Note: the PDK is modified. The flow below ran on ASAP7 with modified .lib files, in which the cells' delays, pin capacitances and power were randomly rescaled. The results are therefore not those of the original ASAP7. The other PDK files (.lef, .gds, wire RC) are unchanged.

### src/rtl/branch_resolution_unit_pkg.sv
// Shared types and defaults for the branch resolution unit: FSM encoding,
// tracking-slot layout and the resolution predicate.
package branch_resolution_unit_pkg;

  localparam int PC_W             = 32;
  localparam int FLUSH_CNT_W      = 3;
  localparam int FLUSH_CYCLES_DEF = 2;
  localparam int PC_STEP_DEF      = 4;

  typedef enum logic [0:0] {
    ST_IDLE  = 1'b0,
    ST_FLUSH = 1'b1
  } bru_state_e;

  typedef struct packed {
    logic            valid;
    logic            pred;
    logic [PC_W-1:0] pc;
    logic [PC_W-1:0] target;
  } bru_slot_t;

  // A not-taken outcome is correct regardless of the predicted target.
  function automatic logic bru_is_correct(input logic            pred,
                                          input logic            taken,
                                          input logic [PC_W-1:0] pred_target,
                                          input logic [PC_W-1:0] act_target);
    return (pred == taken) && (!taken || (pred_target == act_target));
  endfunction

endpackage

### src/rtl/branch_resolution_unit_sat_counter.sv
// 32-bit saturating up-counter with synchronous reset and count enable.
module bru_sat_counter (
  input  logic        clk,
  input  logic        reset,
  input  logic        en,
  output logic [31:0] count
);

  logic [31:0] count_r;

  // Count enabled events, sticking at all-ones.
  always_ff @(posedge clk) begin
    if (reset) begin
      count_r <= 32'd0;
    end else if (en && (count_r != 32'hFFFF_FFFF)) begin
      count_r <= count_r + 32'd1;
    end
  end

  assign count = count_r;

endmodule

### src/rtl/branch_resolution_unit.sv
// Tracks conditional branches from decode through EX/MEM, resolves them in MEM
// and produces predictor-update strobes, mispredict redirect and flush.
module branch_resolution_unit
  import branch_resolution_unit_pkg::*;
#(
  parameter int unsigned FLUSH_CYCLES = FLUSH_CYCLES_DEF,
  parameter int unsigned PC_STEP      = PC_STEP_DEF
) (
  input  logic            clk,
  input  logic            reset,
  input  logic            stall,
  input  logic            dec_valid,
  input  logic            dec_prediction,
  input  logic [PC_W-1:0] dec_pc,
  input  logic [PC_W-1:0] dec_target,
  input  logic            mem_taken,
  input  logic [PC_W-1:0] mem_target,
  output logic            branch_mem_sig,
  output logic            actual_branch_decision,
  output logic            mispredict,
  output logic [PC_W-1:0] redirect_pc,
  output logic            flush,
  output logic [31:0]     cnt_branches,
  output logic [31:0]     cnt_mispredicts
);

  localparam logic [FLUSH_CNT_W-1:0] FLUSH_LOAD = FLUSH_CNT_W'(FLUSH_CYCLES - 1);
  localparam logic [PC_W-1:0]        PC_STEP_L  = PC_W'(PC_STEP);

  bru_slot_t               ex_r, mem_r;
  bru_state_e              state_r, state_s;
  logic [FLUSH_CNT_W-1:0]  flush_cnt_r, flush_cnt_s;
  logic                    flush_r;
  logic                    branch_mem_sig_r, actual_r, mispredict_r;
  logic [PC_W-1:0]         redirect_pc_r;
  logic                    resolve_s, wrong_s;

  assign resolve_s = mem_r.valid && !stall && !flush_r;
  assign wrong_s   = resolve_s &&
                     !bru_is_correct(mem_r.pred, mem_taken, mem_r.target, mem_target);

  // EX/MEM tracking slots: advance, hold on stall, invalidate on flush.
  always_ff @(posedge clk) begin
    if (reset) begin
      ex_r  <= '0;
      mem_r <= '0;
    end else if (stall) begin
      ex_r  <= ex_r;
      mem_r <= mem_r;
    end else if (flush_r) begin
      ex_r.valid  <= 1'b0;
      mem_r.valid <= 1'b0;
    end else begin
      ex_r  <= '{valid: dec_valid, pred: dec_prediction, pc: dec_pc, target: dec_target};
      mem_r <= ex_r;
    end
  end

  // Flush FSM next state; the count runs down even while stalled.
  always_comb begin
    state_s     = state_r;
    flush_cnt_s = flush_cnt_r;
    case (state_r)
      ST_IDLE: begin
        if (wrong_s) begin
          state_s     = ST_FLUSH;
          flush_cnt_s = FLUSH_LOAD;
        end else begin
          state_s     = ST_IDLE;
          flush_cnt_s = {FLUSH_CNT_W{1'b0}};
        end
      end
      ST_FLUSH: begin
        if (flush_cnt_r == {FLUSH_CNT_W{1'b0}}) begin
          state_s     = ST_IDLE;
          flush_cnt_s = {FLUSH_CNT_W{1'b0}};
        end else begin
          state_s     = ST_FLUSH;
          flush_cnt_s = flush_cnt_r - {{(FLUSH_CNT_W-1){1'b0}}, 1'b1};
        end
      end
      default: begin
        state_s     = ST_IDLE;
        flush_cnt_s = {FLUSH_CNT_W{1'b0}};
      end
    endcase
  end

  // FSM state, flush count and registered flush output.
  always_ff @(posedge clk) begin
    if (reset) begin
      state_r     <= ST_IDLE;
      flush_cnt_r <= {FLUSH_CNT_W{1'b0}};
      flush_r     <= 1'b0;
    end else begin
      state_r     <= state_s;
      flush_cnt_r <= flush_cnt_s;
      flush_r     <= (state_s == ST_FLUSH);
    end
  end

  // Registered resolution strobes; redirect_pc keeps its last value otherwise.
  always_ff @(posedge clk) begin
    if (reset) begin
      branch_mem_sig_r <= 1'b0;
      actual_r         <= 1'b0;
      mispredict_r     <= 1'b0;
      redirect_pc_r    <= '0;
    end else begin
      branch_mem_sig_r <= resolve_s;
      actual_r         <= resolve_s && mem_taken;
      mispredict_r     <= wrong_s;
      if (wrong_s) begin
        redirect_pc_r <= mem_taken ? mem_target : (mem_r.pc + PC_STEP_L);
      end
    end
  end

  bru_sat_counter u_cnt_branches (
    .clk   (clk),
    .reset (reset),
    .en    (resolve_s),
    .count (cnt_branches)
  );

  bru_sat_counter u_cnt_mispredicts (
    .clk   (clk),
    .reset (reset),
    .en    (wrong_s),
    .count (cnt_mispredicts)
  );

  assign branch_mem_sig         = branch_mem_sig_r;
  assign actual_branch_decision = actual_r;
  assign mispredict             = mispredict_r;
  assign redirect_pc            = redirect_pc_r;
  assign flush                  = flush_r;

endmodule

### config.mk
export PLATFORM = asap7
export DESIGN_NAME = branch_resolution_unit
export DESIGN_NICKNAME = d
export VERILOG_FILES = /design/src/rtl/branch_resolution_unit_pkg.sv /design/src/rtl/branch_resolution_unit_sat_counter.sv /design/src/rtl/branch_resolution_unit.sv
export SDC_FILE = /design/constraint.sdc
export NUM_CORES = 1
export LEC_CHECK = 0
export BC_NLDM_LIB_FILES = /design/modified/asap7sc7p5t_AO_RVT_FF_nldm_211120.lib /design/modified/asap7sc7p5t_INVBUF_RVT_FF_nldm_220122.lib /design/modified/asap7sc7p5t_OA_RVT_FF_nldm_211120.lib /design/modified/asap7sc7p5t_SIMPLE_RVT_FF_nldm_211120.lib /design/modified/asap7sc7p5t_SEQ_RVT_FF_nldm_220123.lib
export BUFFER_PORTS_ARGS = -buffer_cell BUFx2_ASAP7_75t_R
export CORE_AREA = 0.8 0.8 23 23.2
export CORNER = BC
export DETAILED_ROUTE_END_ITERATION = 8
export DIE_AREA = 0 0 23.8 24
export SLEW_MARGIN = 20
export SYNTH_ARGS = -nofsm -noshare
export SYNTH_HDL_FRONTEND = slang
export SYNTH_SLANG_ARGS = --single-unit
export TNS_END_PERCENT = 5
### constraint.sdc
# times in ps, capacitances in fF
create_clock -name clk -period 230 [get_ports clk]
set_input_delay 23 -clock clk [delete_from_list [all_inputs] [get_ports clk]]
set_output_delay 23 -clock clk [all_outputs]
set_load 0.5 [all_outputs]
### asap7_excerpts/config.mk
# From asap7/config.mk (excerpt)
# A value set with ?= is a default, which the design's own settings replace.
export DONT_USE_CELLS          = *x1p*_ASAP7* *xp*_ASAP7*
export DONT_USE_CELLS          += SDF* ICG*
export MIN_ROUTING_LAYER       ?= M2
export MIN_CLK_ROUTING_LAYER   ?= M4
export MAX_ROUTING_LAYER       ?= M7
### asap7_excerpts/tech.lef
# From asap7/lef/asap7_tech_1x_201209.lef (excerpt)
LAYER M1
  TYPE ROUTING ;
  DIRECTION VERTICAL ;
  PITCH 0.036 ;
  WIDTH 0.018 ;
END M1
LAYER M2
  TYPE ROUTING ;
  DIRECTION HORIZONTAL ;
  WIDTH 0.018 ;
  PITCH 0.045 0.036 ;
END M2
LAYER M3
  TYPE ROUTING ;
  DIRECTION VERTICAL ;
  PITCH 0.036 ;
  WIDTH 0.018 ;
END M3
LAYER M4
  TYPE ROUTING ;
  DIRECTION HORIZONTAL ;
  PITCH 0.048 ;
  WIDTH 0.024 ;
END M4
LAYER M5
  TYPE ROUTING ;
  DIRECTION VERTICAL ;
  PITCH 0.048 ;
  WIDTH 0.024 ;
END M5
LAYER M6
  TYPE ROUTING ;
  DIRECTION HORIZONTAL ;
  PITCH 0.064 ;
  WIDTH 0.032 ;
END M6
LAYER M7
  TYPE ROUTING ;
  DIRECTION VERTICAL ;
  PITCH 0.064 ;
  WIDTH 0.032 ;
  TYPE ROUTING ;
  DIRECTION VERTICAL ;
END M7
# From asap7/lef/asap7sc7p5t_28_R_1x_220121a.lef (excerpt)
SITE asap7sc7p5t
  CLASS CORE ;
  SIZE 0.054 BY 0.270 ;
END asap7sc7p5t
### asap7_excerpts/setRC.tcl
# From asap7/setRC.tcl (excerpt)
# kohm/um and fF/um, for estimates until the routed wires are extracted.
set_layer_rc -layer M2 -resistance 4.62311E-02 -capacitance 1.84542E-01
set_layer_rc -layer M3 -resistance 3.63251E-02 -capacitance 1.53955E-01
set_layer_rc -layer M4 -resistance 2.03083E-02 -capacitance 1.89434E-01
set_layer_rc -layer M5 -resistance 1.93005E-02 -capacitance 1.71593E-01
set_layer_rc -layer M6 -resistance 1.18619E-02 -capacitance 1.76146E-01
set_layer_rc -layer M7 -resistance 1.25311E-02 -capacitance 1.47030E-01
set_wire_rc -signal -resistance 3.23151E-02 -capacitance 1.73323E-01
set_wire_rc -clock -resistance 5.13971E-02 -capacitance 1.44549E-01
### asap7_excerpts/modified/cells.lib
/* modified .lib (not the original values) */
/* Excerpt of the modified library that the flow read. Cells: for some kinds of gate, the type with
   the most instances after synthesis (run 1). It also covers part of the worst setup path after
   layout (run 1). Delay tables are given for some arcs of that path, cut to the rows and columns
   near its slews and loads. Of an arc's conditions, only those that set its delay on the path are
   kept. Further tables are examples, with their first few index points only. All files have the
   units and conditions of the first. Everything else is left out. */
/* /design/modified/asap7sc7p5t_AO_RVT_FF_nldm_211120.lib (modified) */
library (asap7sc7p5t_AO_RVT_FF_nldm_211120) {
  delay_model : table_lookup;
  capacitive_load_unit (1,ff);
  leakage_power_unit : "1pW";
  time_unit : "1ps";
  voltage_unit : "1V";
  input_threshold_pct_fall : 50;
  input_threshold_pct_rise : 50;
  nom_voltage : 0.77;
  output_threshold_pct_fall : 50;
  output_threshold_pct_rise : 50;
  slew_lower_threshold_pct_fall : 10;
  slew_lower_threshold_pct_rise : 10;
  slew_upper_threshold_pct_fall : 90;
  slew_upper_threshold_pct_rise : 90;
  lu_table_template (delay_template_7x7_x1) {
    variable_1 : input_net_transition;
    variable_2 : total_output_net_capacitance;
  }
  cell (AOI211x1_ASAP7_75t_R) {
    area : 0.17496;
    leakage_power () {
      value : 107.214;
    }
    pin (Y) {
      direction : output;
      function : "(!A1 * !B * !C) + (!A2 * !B * !C)";
      timing () {
        related_pin : "A1";
        timing_sense : negative_unate;
        timing_type : combinational;
        cell_rise (delay_template_7x7_x1) {
          index_1 ("5, 10");
          index_2 ("0.72, 1.44");
          values ( \
            "8.47145, 10.8962", \
            "9.39611, 11.832" \
          );
        }
      }
    }
    pin (A1) {
      direction : input;
      capacitance : 0.805878;
      rise_capacitance : 0.798248;
      fall_capacitance : 0.805878;
    }
    pin (A2) {
      direction : input;
      capacitance : 0.87736;
      rise_capacitance : 0.863445;
      fall_capacitance : 0.87736;
    }
    pin (B) {
      direction : input;
      capacitance : 0.858064;
      rise_capacitance : 0.843711;
      fall_capacitance : 0.858064;
    }
    pin (C) {
      direction : input;
      capacitance : 0.932518;
      rise_capacitance : 0.932518;
      fall_capacitance : 0.931066;
    }
  }
}
/* /design/modified/asap7sc7p5t_INVBUF_RVT_FF_nldm_220122.lib (modified) */
library (asap7sc7p5t_INVBUF_RVT_FF_nldm_211120) {
  lu_table_template (delay_template_7x7_x1) {
    variable_1 : input_net_transition;
    variable_2 : total_output_net_capacitance;
  }
  power_lut_template (power_template_7x7_x1) {
    variable_1 : input_transition_time;
    variable_2 : total_output_net_capacitance;
  }
  cell (BUFx2_ASAP7_75t_R) {
    area : 0.0729;
    leakage_power () {
      value : 158.301;
    }
    pin (Y) {
      direction : output;
      function : "A";
      internal_power () {
        related_pin : "A";
        rise_power (power_template_7x7_x1) {
          index_1 ("5, 10");
          index_2 ("1.44, 2.88");
          values ( \
            "0.245585, 0.256792", \
            "0.238234, 0.247992" \
          );
        }
      }
    }
    pin (A) {
      direction : input;
      capacitance : 0.55396;
      rise_capacitance : 0.55396;
      fall_capacitance : 0.553638;
    }
  }
  cell (BUFx6f_ASAP7_75t_R) {
    area : 0.1458;
    pin (Y) {
      direction : output;
      function : "A";
      timing () {
        related_pin : "A";
        timing_sense : positive_unate;
        timing_type : combinational;
        cell_rise (delay_template_7x7_x1) {
          index_1 ("10, 20, 40, 80");
          index_2 ("5.76, 11.52, 23.04");
          values ( \
            "12.423, 14.9273, 19.5653", \
            "14.6201, 17.1352, 21.8013", \
            "17.6482, 20.2264, 24.8909", \
            "21.6116, 24.2759, 28.9477" \
          );
        }
      }
    }
    pin (A) {
      direction : input;
      capacitance : 1.27983;
      rise_capacitance : 1.27983;
      fall_capacitance : 1.27644;
    }
  }
  cell (INVx1_ASAP7_75t_R) {
    area : 0.04374;
    leakage_power () {
      value : 44.0319;
    }
    pin (Y) {
      direction : output;
      function : "!A";
      timing () {
        related_pin : "A";
        timing_sense : negative_unate;
        timing_type : combinational;
        cell_rise (delay_template_7x7_x1) {
          index_1 ("5, 10");
          index_2 ("0.72, 1.44");
          values ( \
            "4.11845, 5.68443", \
            "5.29046, 7.01793" \
          );
        }
      }
    }
    pin (A) {
      direction : input;
      capacitance : 0.731576;
      rise_capacitance : 0.731535;
      fall_capacitance : 0.731576;
    }
  }
}
/* /design/modified/asap7sc7p5t_OA_RVT_FF_nldm_211120.lib (modified) */
library (asap7sc7p5t_OA_RVT_FF_nldm_211120) {
  lu_table_template (delay_template_7x7_x1) {
    variable_1 : input_net_transition;
    variable_2 : total_output_net_capacitance;
  }
  power_lut_template (power_template_7x7_x1) {
    variable_1 : input_transition_time;
    variable_2 : total_output_net_capacitance;
  }
  cell (OA211x2_ASAP7_75t_R) {
    area : 0.11664;
    leakage_power () {
      value : 215.345;
    }
    pin (Y) {
      direction : output;
      function : "(A1 * B * C) + (A2 * B * C)";
      timing () {
        related_pin : "B";
        timing_sense : positive_unate;
        timing_type : combinational;
        when : "(A1 * A2 * C)";
        cell_fall (delay_template_7x7_x1) {
          index_1 ("5, 10");
          index_2 ("1.44, 2.88, 5.76");
          values ( \
            "21.2238, 23.6133, 27.409", \
            "22.5382, 24.925, 28.7294" \
          );
        }
      }
      internal_power () {
        related_pin : "C";
        when : "(!A1 * A2 * B)";
        rise_power (power_template_7x7_x1) {
          index_1 ("5, 10");
          index_2 ("1.44, 2.88");
          values ( \
            "0.181403, 0.186145", \
            "0.179721, 0.184303" \
          );
        }
      }
    }
    pin (A1) {
      direction : input;
      capacitance : 0.449168;
      rise_capacitance : 0.44541;
      fall_capacitance : 0.449168;
    }
    pin (A2) {
      direction : input;
      capacitance : 0.473448;
      rise_capacitance : 0.473156;
      fall_capacitance : 0.473448;
    }
    pin (B) {
      direction : input;
      capacitance : 0.362724;
      rise_capacitance : 0.362724;
      fall_capacitance : 0.357142;
    }
    pin (C) {
      direction : input;
      capacitance : 0.371227;
      rise_capacitance : 0.371227;
      fall_capacitance : 0.364488;
    }
  }
}
/* /design/modified/asap7sc7p5t_SIMPLE_RVT_FF_nldm_211120.lib (modified) */
library (asap7sc7p5t_SIMPLE_RVT_FF_nldm_250407) {
  lu_table_template (delay_template_7x7) {
    variable_1 : input_net_transition;
    variable_2 : total_output_net_capacitance;
  }
  cell (AND3x1_ASAP7_75t_R) {
    area : 0.08748;
    cell_leakage_power : 154.113;
    leakage_power () {
      value : 154.113;
    }
    pin (Y) {
      direction : output;
      function : "(A * B * C)";
      timing () {
        related_pin : "A";
        timing_sense : positive_unate;
        timing_type : combinational;
        cell_rise (delay_template_7x7) {
          index_1 ("5, 10, 20");
          index_2 ("0.72, 1.44");
          values ( \
            "14.1103, 16.4036", \
            "15.2352, 17.5157", \
            "17.465, 19.7575" \
          );
        }
      }
    }
    pin (A) {
      direction : input;
      capacitance : 0.712121;
      rise_capacitance : 0.71114;
      fall_capacitance : 0.712121;
    }
    pin (B) {
      direction : input;
      capacitance : 0.667567;
      rise_capacitance : 0.667567;
      fall_capacitance : 0.655391;
    }
    pin (C) {
      direction : input;
      capacitance : 0.703505;
      rise_capacitance : 0.703505;
      fall_capacitance : 0.690491;
    }
  }
  cell (NAND2x1_ASAP7_75t_R) {
    area : 0.08748;
    cell_leakage_power : 184.748;
    leakage_power () {
      value : 184.748;
    }
    pin (Y) {
      direction : output;
      function : "(!A) + (!B)";
    }
    pin (A) {
      direction : input;
      capacitance : 1.20846;
      rise_capacitance : 1.20846;
      fall_capacitance : 1.17075;
    }
    pin (B) {
      direction : input;
      capacitance : 1.21022;
      rise_capacitance : 1.20841;
      fall_capacitance : 1.21022;
    }
  }
  cell (NAND2x2_ASAP7_75t_R) {
    area : 0.1458;
    pin (Y) {
      direction : output;
      function : "(!A) + (!B)";
      timing () {
        related_pin : "B";
        timing_sense : negative_unate;
        timing_type : combinational;
        cell_rise (delay_template_7x7) {
          index_1 ("20, 40, 80");
          index_2 ("2.88, 5.76, 11.52");
          values ( \
            "12.5759, 16.8955, 24.4731", \
            "16.5899, 22.2599, 31.1414", \
            "22.5024, 29.947, 41.6184" \
          );
        }
      }
    }
    pin (A) {
      direction : input;
      capacitance : 2.35098;
      rise_capacitance : 2.35098;
      fall_capacitance : 2.28053;
    }
    pin (B) {
      direction : input;
      capacitance : 2.48837;
      rise_capacitance : 2.4841;
      fall_capacitance : 2.48837;
    }
  }
  cell (NOR2x1_ASAP7_75t_R) {
    area : 0.08748;
    cell_leakage_power : 57.3411;
    leakage_power () {
      value : 57.3411;
    }
    pin (Y) {
      direction : output;
      function : "(!A * !B)";
      timing () {
        related_pin : "A";
        timing_sense : negative_unate;
        timing_type : combinational;
        cell_rise (delay_template_7x7) {
          index_1 ("5, 10, 20");
          index_2 ("0.72, 1.44");
          values ( \
            "4.66781, 5.96741", \
            "5.50625, 6.84733", \
            "6.58643, 8.18536" \
          );
        }
      }
    }
    pin (A) {
      direction : input;
      capacitance : 1.19838;
      rise_capacitance : 1.15803;
      fall_capacitance : 1.19838;
    }
    pin (B) {
      direction : input;
      capacitance : 1.21461;
      rise_capacitance : 1.21461;
      fall_capacitance : 1.21245;
    }
  }
  cell (OR3x1_ASAP7_75t_R) {
    area : 0.08748;
    cell_leakage_power : 92.4645;
    leakage_power () {
      value : 92.4645;
    }
    pin (Y) {
      direction : output;
      function : "(A) + (B) + (C)";
    }
    pin (A) {
      direction : input;
      capacitance : 0.555641;
      rise_capacitance : 0.555641;
      fall_capacitance : 0.554597;
    }
    pin (B) {
      direction : input;
      capacitance : 0.521209;
      rise_capacitance : 0.511241;
      fall_capacitance : 0.521209;
    }
    pin (C) {
      direction : input;
      capacitance : 0.549328;
      rise_capacitance : 0.538189;
      fall_capacitance : 0.549328;
    }
  }
  cell (OR4x1_ASAP7_75t_R) {
    area : 0.10206;
    pin (Y) {
      direction : output;
      function : "(A) + (B) + (C) + (D)";
      timing () {
        related_pin : "A";
        timing_sense : positive_unate;
        timing_type : combinational;
        cell_fall (delay_template_7x7) {
          index_1 ("5, 10, 20");
          index_2 ("0.72, 1.44, 2.88");
          values ( \
            "22.1338, 25.0662, 29.8697", \
            "23.2041, 26.1405, 30.9331", \
            "25.9629, 28.885, 33.6728" \
          );
        }
      }
    }
    pin (A) {
      direction : input;
      capacitance : 0.558391;
      rise_capacitance : 0.558391;
      fall_capacitance : 0.557073;
    }
    pin (B) {
      direction : input;
      capacitance : 0.521598;
      rise_capacitance : 0.511822;
      fall_capacitance : 0.521598;
    }
    pin (C) {
      direction : input;
      capacitance : 0.520484;
      rise_capacitance : 0.509716;
      fall_capacitance : 0.520484;
    }
    pin (D) {
      direction : input;
      capacitance : 0.535877;
      rise_capacitance : 0.52417;
      fall_capacitance : 0.535877;
    }
  }
  cell (XNOR2x2_ASAP7_75t_R) {
    area : 0.16038;
    cell_leakage_power : 205.305;
    leakage_power () {
      value : 205.305;
    }
    pin (Y) {
      direction : output;
      function : "(A * B) + (!A * !B)";
      timing () {
        related_pin : "A";
        timing_sense : negative_unate;
        timing_type : combinational;
        when : "!B";
        cell_fall (delay_template_7x7) {
          index_1 ("10, 20, 40");
          index_2 ("1.44, 2.88, 5.76");
          values ( \
            "26.104, 28.7064, 32.9953", \
            "28.5157, 31.1068, 35.3962", \
            "31.7893, 34.3808, 38.6622" \
          );
        }
      }
    }
    pin (A) {
      direction : input;
      capacitance : 1.14717;
      rise_capacitance : 1.14038;
      fall_capacitance : 1.14717;
    }
    pin (B) {
      direction : input;
      capacitance : 1.0752;
      rise_capacitance : 1.0752;
      fall_capacitance : 0.97331;
    }
  }
}
/* /design/modified/asap7sc7p5t_SEQ_RVT_FF_nldm_220123.lib (modified) */
library (asap7sc7p5t_SEQ_RVT_FF_nldm_220123) {
  lu_table_template (delay_template_7x7) {
    variable_1 : input_net_transition;
    variable_2 : total_output_net_capacitance;
  }
  power_lut_template (passive_power_template_7x1) {
    variable_1 : input_transition_time;
  }
  cell (DFFHQNx1_ASAP7_75t_R) {
    area : 0.2916;
    leakage_power () {
      value : 311.945;
    }
    pin (QN) {
      direction : output;
      function : "IQN";
      timing () {
        related_pin : "CLK";
        timing_sense : non_unate;
        timing_type : rising_edge;
        cell_rise (delay_template_7x7) {
          index_1 ("10, 20");
          index_2 ("1.44, 2.88");
          values ( \
            "36.3021, 41.4279", \
            "38.7515, 43.8705" \
          );
        }
      }
    }
    pin (CLK) {
      direction : input;
      capacitance : 0.579431;
      rise_capacitance : 0.574368;
      fall_capacitance : 0.579431;
      internal_power () {
        when : "(!D * !QN)";
        fall_power (passive_power_template_7x1) {
          index_1 ("5, 10");
          values ( \
            "0.627747, 0.62268" \
          );
        }
      }
    }
    pin (D) {
      direction : input;
      capacitance : 0.689698;
      rise_capacitance : 0.689698;
      fall_capacitance : 0.687374;
    }
    ff (IQN,IQNN) {
      clocked_on : "CLK";
      next_state : "!D";
    }
  }
}
The following results are with the modified .lib, not the original.
-- The excerpt's cells in the synthesized netlist (run 1)
- instances and area (cell type ; number ; area (µm²)):
    BUFx2 ; 238 ; 17.350
    DFFHQNx1 ; 235 ; 68.526
    OA211x2 ; 183 ; 21.345
    INVx1 ; 176 ; 7.698
    NAND2x1 ; 168 ; 14.697
    OR3x1 ; 52 ; 4.549
    OR4x1 ; 37 ; 3.776
    XNOR2x2 ; 33 ; 5.293
    AOI211x1 ; 29 ; 5.074
    AND3x1 ; 24 ; 2.100
    NOR2x1 ; 14 ; 1.225
    other types (18) ; 166 ; 18.925
    total ; 1355 ; 170.557

-- Worst setup path after layout (run 1), arc by arc
Extracted parasitics: loads include the wires, and delays are computed at the effective capacitance, not at the whole load.
- kind: register to register
- launch clock arrival: 56.6 ps
- arc by arc (cell type ; timing arc ; edges ; wire delay to the input (ps) ; input slew (ps) ; fanout ; load (fF) ; cell delay (ps)):
    DFFHQNx1 ; CLK -> QN ; rise -> rise ; 0.0 ; 17.1 ; 2 ; 2.00 ; 40.0
    XNOR2x2 ; A -> Y ; rise -> fall ; 0.1 ; 19.6 ; 1 ; 0.62 ; 26.9
    OR4x1 ; C -> Y ; fall -> fall ; 0.0 ; 6.5 ; 1 ; 0.88 ; 26.4
    OR4x1 ; A -> Y ; fall -> fall ; 0.1 ; 10.9 ; 1 ; 1.23 ; 25.5
    OR4x2 ; B -> Y ; fall -> fall ; 0.2 ; 12.9 ; 6 ; 7.64 ; 42.9
    NAND2x2 ; B -> Y ; fall -> rise ; 1.9 ; 31.0 ; 4 ; 4.90 ; 18.1
    BUFx6f ; A -> Y ; rise -> rise ; 0.6 ; 25.8 ; 7 ; 6.74 ; 15.4
    BUFx6f ; A -> Y ; rise -> rise ; 1.3 ; 10.4 ; 9 ; 7.63 ; 12.7
    OAI21x1 ; A1 -> Y ; rise -> fall ; 1.6 ; 11.2 ; 1 ; 0.55 ; 5.2
    OA211x2 ; B -> Y ; fall -> fall ; 0.1 ; 6.6 ; 1 ; 0.83 ; 20.6
- data arrival time: 296.2 ps
- required time: 277.8 ps
- setup slack: -18.4 ps

The following results are with the modified .lib, not the original.
==> results.toml, run 1 <==
[pwr]
ir_drop_uv = 6800
leakage_uw = 0.271
pwr_density_cell_nw_per_um2 = 16300
p_total_uw = 3370

[sta]
tns_ps = -786
final-max-slew-violation-count = 0
hold_slack_ps = 2.08
fmaxAchievable_mhz = 4030
worst_pin_slew_ps = 163
finalWorstSetupSlack_ps = -18.4
setup_viol = 65
final-hold-violation-count = 0
finalClockSkew_ps = 7.73
grt_setup_unrepaired = "yes"
timing.final.crit_share = 1.08
max-slew-margin-rel = 0.489
period_minus_slack_ps = 248

[clock_tree]
cts_tree = "done"
cts_root_buf = "BUFx8"
cts.path.max_buffers = 3
cts_buffers = 16
clkTransAtPathRegs_ps = 17
htreeDepth = 1
insertion_delay_ps = 57
cts.sink_count = 235

[routing]
vias = 12500
wire_per_inst_um = 2.21
wl_m4_um = 407
drc = 0
wl_m3_um = 1880
drt_iter0_drc = 400
postRouteAntennaNets = 0
viasPerCell = 6.88
wl_m2_um = 1630
first_pass_iters = 4
routed_wl_um = 4030

[global_routing]
grt_max_degree = 55
grt_use_total = 0.0823
grt_pass1_vias = 11500
grt_overflow = 0
grt_pass1_wl_um = 6050

[setup_path]
reg2reg_to = "u_cnt_mispredicts.count[9]"
crit_end = "u_cnt_mispredicts.count[9]"
crit_buf_inv = 2
crit_type = "reg2reg"
crit_chain = "XNOR2x2 -> OR4x1 -> OR4x1 -> OR4x2 -> NAND2x2 -> BUFx6f -> BUFx6f -> OAI21x1 -> OA211x2"
critPathMaxFanout = 9
cp.required_ps = 278
reg2regPathDepth = 9
path_delay_family = "simple AND/OR/NAND/NOR gates"
crit_path_end_kind = "flop"
worst-r2r-setup-slack_ps = -18
start_kind = "flop"
cp-startpoint = "mem_r[19]"
r2r-start = "mem_r[19]"
path_depth = 9
cp.arrival_ps = 296
crit_path_top_delay_cell = "OR4x2"
max_stage_delay_ps = 43

[synthesis]
syn_avg_cell_area_sq_um = 0.126
ys_async_sr_fraction = 0
ys_types = 29
ys_seq_area_frac = 0.402
yosysWarnings = 1
ys_seq_elements = 235
synthesis.nets = 1457
synth-main-ff-cell = "DFFHQNx1"
syn-cell-area_sq_um = 171
synthCells = 1355

[cells_and_area]
nets = 1752
mostFrequentLayoutCell = "BUFx2"
nFillCells = 2434
drive_gt1_frac = 0.493
layout_common_cells = "BUFx2 (357), DFFHQNx1 (235), OA211x2 (183)"
diodes = 0
multi_input_area_sq_um = 77.4
ff_latch_area_sq_um = 68.5
syn_to_final_growth_pct = 21.2

[place]
dp_hpwl_um = 3040
io_buffers = 201
place_ws_ps = -24.4
place.gp.congestion = 0.580

[die]
chipHeight_um = 24
die-area_sq_um = 571
ios = 202
die_w_um = 23.8
rows = 82
coreArea_sq_um = 490
initial_core_util = 0.348

[min_path]
hp-class = "in2reg"

[status]
status = "finished with violations"
violations = "setup timing"

[flow_run]
maxCapViolations = 0
metal layers:
metal,global-route usage,part of all wire,vias up
M7,0,0,-
M6,0,0,0
M5,0.0170,0.029,0
M4,0.0281,0.10,109
M3,0.161,0.47,635
M2,0.195,0.40,6797
M1,-,-,5000
cell usage after synthesis, types with 5 or more instances:
library cell	n	area share
OA211x2	183	0.13
NOR2x1	14	0.0072
NOR3x1	5	0.0047
AND3x1	24	0.012
OAI21x1	28	0.019
DFFHQNx1	235	0.40
AO21x1	21	0.011
OR4x1	37	0.022
NAND2x1	168	0.086
OR2x2	20	0.010
AND2x2	18	0.0092
XNOR2x1	8	0.0082
INVx1	176	0.045
XNOR2x2	33	0.031
BUFx2	238	0.10
AOI211x1	29	0.030
AOI21x1	8	0.0055
OA21x2	12	0.0072
OR3x1	52	0.027
OAI22x1	5	0.0043
OR5x1	22	0.015
worst min-delay path by stage:
stage	startpoint	slack (ps)	cells past startpoint	end
after CTS	dec_target[27]	0.1	4	ex_r[27]
after global placement	u_cnt_branches.count[31]	35	1	u_cnt_branches.count[31]
final	dec_target[19]	2	4	ex_r[19]
after floorplan	u_cnt_branches.count[31]	32	1	u_cnt_branches.count[31]
after detailed placement	u_cnt_branches.count[31]	36	1	u_cnt_branches.count[31]
after global routing	dec_target[7]	0.5	4	ex_r[7]
worst reg2reg max path: stages (launching register included):
cell and delay (ps):
DFFHQNx1 40, XNOR2x2 27, OR4x1 26, OR4x1 26
OR4x2 43, NAND2x2 20, BUFx6f 16, BUFx6f 14
OAI21x1 7, OA211x2 21
layout make-up:
cell class                      count  share of cell area
Sequential cell                   235               0.332
Clock inverter                      6             0.00367
Tap cell                          164              0.0231
Clock buffer                       22              0.0299
Timing Repair Buffer              514               0.200
Inverter                          176              0.0373
Multi-Input combinational cell    707               0.375
cells by family after synthesis:
group / share of synthesized area
buf+inv: 0.147
simple gates: 0.195
compound gates: 0.214
flops: 0.402
xor+xnor: 0.0421
per-stage QoR:
step           std cells  cell area [sq um]   util
6_report            1824                207  0.422
5_1_grt             1824                207  0.422
4_1_cts             1809                205  0.419
3_5_place_dp        1628                187  0.381
3_3_place_gp        1628                187  0.381
2_1_floorplan       1355                171      -
state kept, by name (all words and copies together) (netlist names):
register / flops
flush_cnt_r: 3
mem_r: 66
u_cnt_mispredicts.count: 32
branch_mem_sig: 1
redirect_pc: 32
mispredict: 1
ex_r: 66
flush: 1
u_cnt_branches.count: 32
actual_branch_decision: 1
report_power, final:
part	internal (uW)	total [uW]	switching [uW]	leakage [uW]
logic	263	444	182	0.180
clock network	837	1480	642	0.0118
registers	1390	1440	55.9	0.0791
timing repair:
action | in CTS | in global routing
endpoints found under the setup margin | 65 | 68
hold buffers | 142 | 14
gates cloned | 2 | 0
endpoints found under the hold margin | 82 | 14
setup buffers | 9 | 1
pin swaps | 42 | 5
gates resized for setup | 6 | 6
Note: power is estimated with default switching activity, not from simulation.
==> inputs of run 2 (changes only) <==
--- a/config.mk
+++ b/config.mk
@@ -7,10 +7,13 @@
 export LEC_CHECK = 0
 export BC_NLDM_LIB_FILES = /design/modified/asap7sc7p5t_AO_RVT_FF_nldm_211120.lib /design/modified/asap7sc7p5t_INVBUF_RVT_FF_nldm_220122.lib /design/modified/asap7sc7p5t_OA_RVT_FF_nldm_211120.lib /design/modified/asap7sc7p5t_SIMPLE_RVT_FF_nldm_211120.lib /design/modified/asap7sc7p5t_SEQ_RVT_FF_nldm_220123.lib
 export BUFFER_PORTS_ARGS = -buffer_cell BUFx2_ASAP7_75t_R
-export CORE_AREA = 0.8 0.8 23 23.2
+export CELL_PAD_IN_SITES_DETAIL_PLACEMENT = 2
+export CELL_PAD_IN_SITES_GLOBAL_PLACEMENT = 2
+export CORE_AREA = 0.8 0.8 23.3 23.5
 export CORNER = BC
 export DETAILED_ROUTE_END_ITERATION = 8
-export DIE_AREA = 0 0 23.8 24
+export DIE_AREA = 0 0 24.1 24.3
+export PLACE_DENSITY_LB_ADDON = 0.1
 export SLEW_MARGIN = 20
 export SYNTH_ARGS = -nofsm -noshare
 export SYNTH_HDL_FRONTEND = slang
The following results are with the modified .lib, not the original.
==> run 2 against run 1 <==
Net effect: the flow finishes with violations (hold timing, setup timing); routed wire length is 12% higher; worst setup slack lost 0.13 ps; sequential power is essentially flat; die area up 2.5%; non-clock buffer count rose by 21; global-route usage rose by 0.88 points; fmax is essentially flat; total power down 3.4%; core utilization decreased by 1.5 points; combinational power increased by 2%; critical path type unchanged; largest power group is now sequential cells.
==> results.toml, run 2 (same netlist as run 1, synthesis figures left out) <==
[global_routing]
grt_max_degree = 58
grt_overflow = 0
grt_pass1_vias = 12600
grt_use_total = 0.0911
grt_pass1_wl_um = 6800

[die]
die_w_um = 24.1
initial_core_util = 0.335
rows = 84
die-area_sq_um = 586
coreArea_sq_um = 509
chipHeight_um = 24.3
ios = 202

[setup_path]
crit_chain = "XNOR2x2 -> OR4x1 -> OR4x1 -> OR4x1 -> BUFx6f -> NAND2x2 -> BUFx6f -> BUFx6f -> AND2x4 -> OA21x2"
crit_buf_inv = 3
crit_type = "reg2reg"
cp.arrival_ps = 294
crit_path_end_kind = "flop"
path_depth = 10
critPathMaxFanout = 12
cp.required_ps = 276
path_delay_family = "simple AND/OR/NAND/NOR gates"
max_stage_delay_ps = 39
crit_path_top_delay_cell = "DFFHQNx1"
start_kind = "flop"
reg2regPathDepth = 10

[min_path]
hp-class = "in2reg"
hold_depth = 4

[clock_tree]
cts_tree = "done"
clkTransAtPathRegs_ps = 17
cts.sink_count = 235
insertion_delay_ps = 58
htreeDepth = 1
cts_root_buf = "BUFx8"
cts.path.max_buffers = 3
cts_buffers = 16

[pwr]
pwr_density_cell_nw_per_um2 = 15700
leakage_uw = 0.273
ir_drop_uv = 5540

[flow_run]
maxCapViolations = 0

[status]
status = "finished with violations"
violations = "hold timing, setup timing"

[cells_and_area]
syn_to_final_growth_pct = 21.5
layout_common_cells = "BUFx2 (353), DFFHQNx1 (235), OA211x2 (183)"
mostFrequentLayoutCell = "BUFx2"
diodes = 0
reg.largest.list = "ex_r: 66 flops, mem_r: 66 flops"
nets = 1771
drive_gt1_frac = 0.498
fin_util = 0.407

[sta]
finalClockSkew_ps = 7.20
finalWorstSetupSlack_ps = -18.6
timing.final.crit_share = 1.08
final-max-slew-violation-count = 0
worst_pin_slew_ps = 124
period_minus_slack_ps = 249
grt_setup_unrepaired = "yes"
hold_slack_ps = -0.555
max-slew-margin-rel = 0.612
fmaxAchievable_mhz = 4020
tns_ps = -902
final-hold-violation-count = 1
setup_viol = 62

[routing]
vias = 12500
first_pass_iters = 4
drc = 0
routed_wl_um = 4510
drt_iter0_drc = 251
postRouteAntennaNets = 0
wire_per_inst_um = 2.44
viasPerCell = 6.78

[place]
io_buffers = 201
place.gp.congestion = 0.561
place_ws_ps = -23.6
dp_hpwl_um = 3320
run 2: changes by cell type in the layout (fill, tap and decap cells not counted), moves of 2 or more:
| cell | before | now |
|---|---|---|
| BUFx16f | 17 | 14 |
| INVx4 | 2 | 0 |
| AND2x2 | 17 | 15 |
| BUFx4 | 2 | 7 |
| BUFx6f | 17 | 19 |
| BUFx2 | 357 | 353 |
| BUFx4f | 0 | 3 |
| BUFx3 | 138 | 160 |
| INVx5 | 2 | 0 |
run 2: through the flow:
step                cell area (sq um)  total power (uW)  instances  hold WS (ps)
floorplan                         171              1800       1355          31.7
global placement                  188              1870       1652          36.6
detailed placement                188              1870       1652          36.9
CTS                               206              3280       1833        0.0255
global route                      207              3350       1845        0.0219
finish                            207              3250       1845        -0.555
run 2: metal layers:
metal  wire, um  track usage  share of wire  vias up
M1            -            -              -     5035
M2         1880        0.204           0.42     6946
M3         2210        0.193           0.49      416
M4          300       0.0274          0.067      119
M5          118       0.0169          0.026        0
M6            0            0              0        0
M7            0            0              0        -
run 2: cell type report:
| cell class | count | area (sq um) |
|---|---|---|
| Clock buffer | 25 | 5.85 |
| Fill cell | 3188 | 302 |
| Timing Repair Buffer | 535 | 43.0 |
| Sequential cell | 235 | 68.5 |
| Multi-Input combinational cell | 705 | 77.2 |
| Clock inverter | 1 | 0.0583 |
| Tap cell | 168 | 4.90 |
| Inverter | 176 | 7.71 |
run 2: final timing paths:
path,start,to,slack [ps]
max,mem_r[10],redirect_pc[18],-19
min,dec_pc[1],ex_r[33],-0.6
max reg2reg,mem_r[10],redirect_pc[18],-19
min reg2reg,u_cnt_mispredicts.count[31],u_cnt_mispredicts.count[31],37
run 2: tightest hold or removal path, cell delays in order:
cell     delay, ps
BUFx2            9
BUFx2           10
BUFx2           10
OA211x2         17
run 2: timing repair:
item                       4_1_cts  5_1_grt
resized for setup               11        6
cloned                           1        2
pin swaps                       40       14
setup endpoints to repair       68       69
hold buffers                   149        3
hold endpoints to repair        83        3
setup buffers                    5        7
run 2: power by group:
group / internal [uW] / total, uW / switching [uW]
clock network: 758 / 1360 / 599
registers: 1390 / 1440 / 55.0
logic: 266 / 453 / 187
total: 2410 / 3250 / 841
==> inputs of run 3 (changes only) <==
--- a/config.mk
+++ b/config.mk
@@ -5,14 +5,16 @@
 export SDC_FILE = /design/constraint.sdc
 export NUM_CORES = 1
 export LEC_CHECK = 0
+export ABC_AREA = 1
 export BC_NLDM_LIB_FILES = /design/modified/asap7sc7p5t_AO_RVT_FF_nldm_211120.lib /design/modified/asap7sc7p5t_INVBUF_RVT_FF_nldm_220122.lib /design/modified/asap7sc7p5t_OA_RVT_FF_nldm_211120.lib /design/modified/asap7sc7p5t_SIMPLE_RVT_FF_nldm_211120.lib /design/modified/asap7sc7p5t_SEQ_RVT_FF_nldm_220123.lib
 export BUFFER_PORTS_ARGS = -buffer_cell BUFx2_ASAP7_75t_R
 export CELL_PAD_IN_SITES_DETAIL_PLACEMENT = 2
 export CELL_PAD_IN_SITES_GLOBAL_PLACEMENT = 2
-export CORE_AREA = 0.8 0.8 23.3 23.5
+export CORE_AREA = 0.8 0.8 24.4 24.6
 export CORNER = BC
+export CTS_CLUSTER_SIZE = 20
 export DETAILED_ROUTE_END_ITERATION = 8
-export DIE_AREA = 0 0 24.1 24.3
+export DIE_AREA = 0 0 25.2 25.4
 export PLACE_DENSITY_LB_ADDON = 0.1
 export SLEW_MARGIN = 20
 export SYNTH_ARGS = -nofsm -noshare
The following results are with the modified .lib, not the original.
==> run 3 against run 2 <==
Net effect: the flow now finishes without violations; worst setup slack gained 31 ps; core utilization shrank 0.62 points; clock skew up 1.4 ps; cell count up 13%; largest cell class unchanged; largest power group unchanged.
==> results.toml, run 3 <==
[status]
status = "finished clean"

[setup_path]
cp.required_ps = 272
crit_path_end_kind = "flop"
crit_type = "reg2reg"
crit_chain = "NOR2x2 -> NAND2x2 -> NOR3x2 -> NAND2x2 -> NOR2x2 -> NAND2x2 -> NOR2x2 -> AOI21x1 -> BUFx3 -> OAI21x1 -> AOI21x1"
max_stage_delay_ps = 49
cp.arrival_ps = 259
critPathMaxFanout = 15
start_kind = "flop"
crit_path_top_delay_cell = "DFFHQNx1"

[sta]
final-max-slew-violation-count = 0
tns_ps = 0
max-slew-margin-rel = 0.364
setup_viol = 0
timing.final.crit_share = 0.945
finalClockSkew_ps = 8.60
fmaxAchievable_mhz = 4600
finalWorstSetupSlack_ps = 12.7
final-hold-violation-count = 0
grt_setup_unrepaired = "no"
worst_pin_slew_ps = 203
period_minus_slack_ps = 217

[global_routing]
grt_max_degree = 109
grt_overflow = 0
grt_pass1_wl_um = 7710
grt_use_total = 0.0947
grt_pass1_vias = 13700

[place]
place.gp.congestion = 0.547
place_ws_ps = 14.5
dp_hpwl_um = 3600
io_buffers = 201

[cells_and_area]
diodes = 0
reg.largest.list = "ex_r: 66 flops, mem_r: 66 flops"
drive_gt1_frac = 0.392
syn_to_final_growth_pct = 19.5
mostFrequentLayoutCell = "BUFx2"
layout_common_cells = "BUFx2 (418), INVx1 (251), NOR2x1 (239)"
nets = 2004

[synthesis]
ys_types = 35
yosysWarnings = 1
synthesis.nets = 1648
ys_seq_elements = 235
synth_top_area_cell = "DFFHQNx1"
synthCells = 1546
syn-cell-area_sq_um = 188
synth_top_area_share = 0.365
synth-main-ff-cell = "DFFHQNx1"
synth_area_leaders = "DFFHQNx1 (37%), NOR2x1 (11%), OA21x2 (9.4%)"
ys_seq_area_frac = 0.365
synth_common_cells = "INVx1 (252), NOR2x1 (239), DFFHQNx1 (235)"
ys_async_sr_fraction = 0
yosysMostFrequentCell = "INVx1"
syn_avg_cell_area_sq_um = 0.121

[clock_tree]
cts_post_setup_buffers_inserted = 0
ctsResizeCount = 0
cts_buffers = 16
cts_tree = "done"
clkTransAtPathRegs_ps = 18
cts_root_buf = "BUFx8"
htreeDepth = 1
ctsHoldBuffers = 215
cts.path.max_buffers = 3
insertion_delay_ps = 58
cts.sink_count = 235

[routing]
drc = 0
drt_iter0_drc = 177
first_pass_iters = 3
routed_wl_um = 5010
viasPerCell = 6.63
wire_per_inst_um = 2.40
postRouteAntennaNets = 0
vias = 13800

[pwr]
leakage_uw = 0.254
pwr_density_cell_nw_per_um2 = 15200
ir_drop_uv = 6440

[die]
rows = 88
die-area_sq_um = 640
ios = 202
coreArea_sq_um = 559
die_w_um = 25.2
chipHeight_um = 25.4
initial_core_util = 0.335

[min_path]
hp-class = "in2reg"

[flow_run]
maxCapViolations = 0
-- run 3: changes by cell type after synthesis, sizes merged, moves of 35 or more --
cell,change
OR3,-52
INV,+83
NAND2,-81
OA21,+160
AOI21,+107
BUF,-133
OA211,-156
OR4,-35
AO21,+53
NOR2,+233
-- run 3: critical path: cells and delay by family (launching register included) --
| family | cells | cell delay [ps] |
|---|---|---|
| AOI/OAI and AO/OA | 3 | 31 |
| buffers and inverters | 1 | 23 |
| DFF | 1 | 49 |
| and+or+nand+nor | 7 | 90 |
-- run 3: routing by layer --
layer	routed length, um	track usage
M4	231	0.0196
M5	124	0.0164
M2	2180	0.222
M7	0	0
M6	0	0
M3	2470	0.199
-- run 3: power breakdown --
part | switching (uW) | internal [uW]
sequential | 47.2 | 1390
combinational | 253 | 280
clock | 617 | 810
total | 917 | 2480
-- run 3: worst paths after layout --
path / start / to / slack [ps] / depth (start not counted)
setup / recovery: u_cnt_branches.count[1] / u_cnt_branches.count[28] / 13 / 11
hold / removal: mem_target[28] / redirect_pc[28] / 2 / 5
setup reg to reg: u_cnt_branches.count[1] / u_cnt_branches.count[28] / 13 / 11
hold reg to reg: redirect_pc[17] / redirect_pc[17] / 33 / 1
-- run 3: final cells by class --
type / count / area (sq um)
Fill cell: 3568 / 335
Inverter: 259 / 11.5
Timing Repair Buffer: 444 / 33.3
Multi-Input combinational cell: 946 / 99.4
Tap cell: 176 / 5.13
Sequential cell: 235 / 68.5
Clock inverter: 1 / 0.0583
Clock buffer: 24 / 6.21
-- run 3: stage by stage --
step	std cells	area, sq um	hold slack [ps]	power [uW]	util
final	2085	224	1.89	3400	0.401
after global routing	2085	224	0.347	3490	0.401
after CTS	2083	224	0.127	3420	0.400
after detailed placement	1843	202	33.2	1920	0.361
after global placement	1843	202	33.0	1910	0.361
after floorplan	1546	188	26.3	1830	-
-- run 3: logic make-up after synthesis --
family,count (synthesis),synth area share
AO/OA/AOI/OAI,476,0.276
XOR/XNOR,30,0.0257
buffers and inverters,365,0.105
flip-flops,235,0.365
AND/OR/NAND/NOR,440,0.228
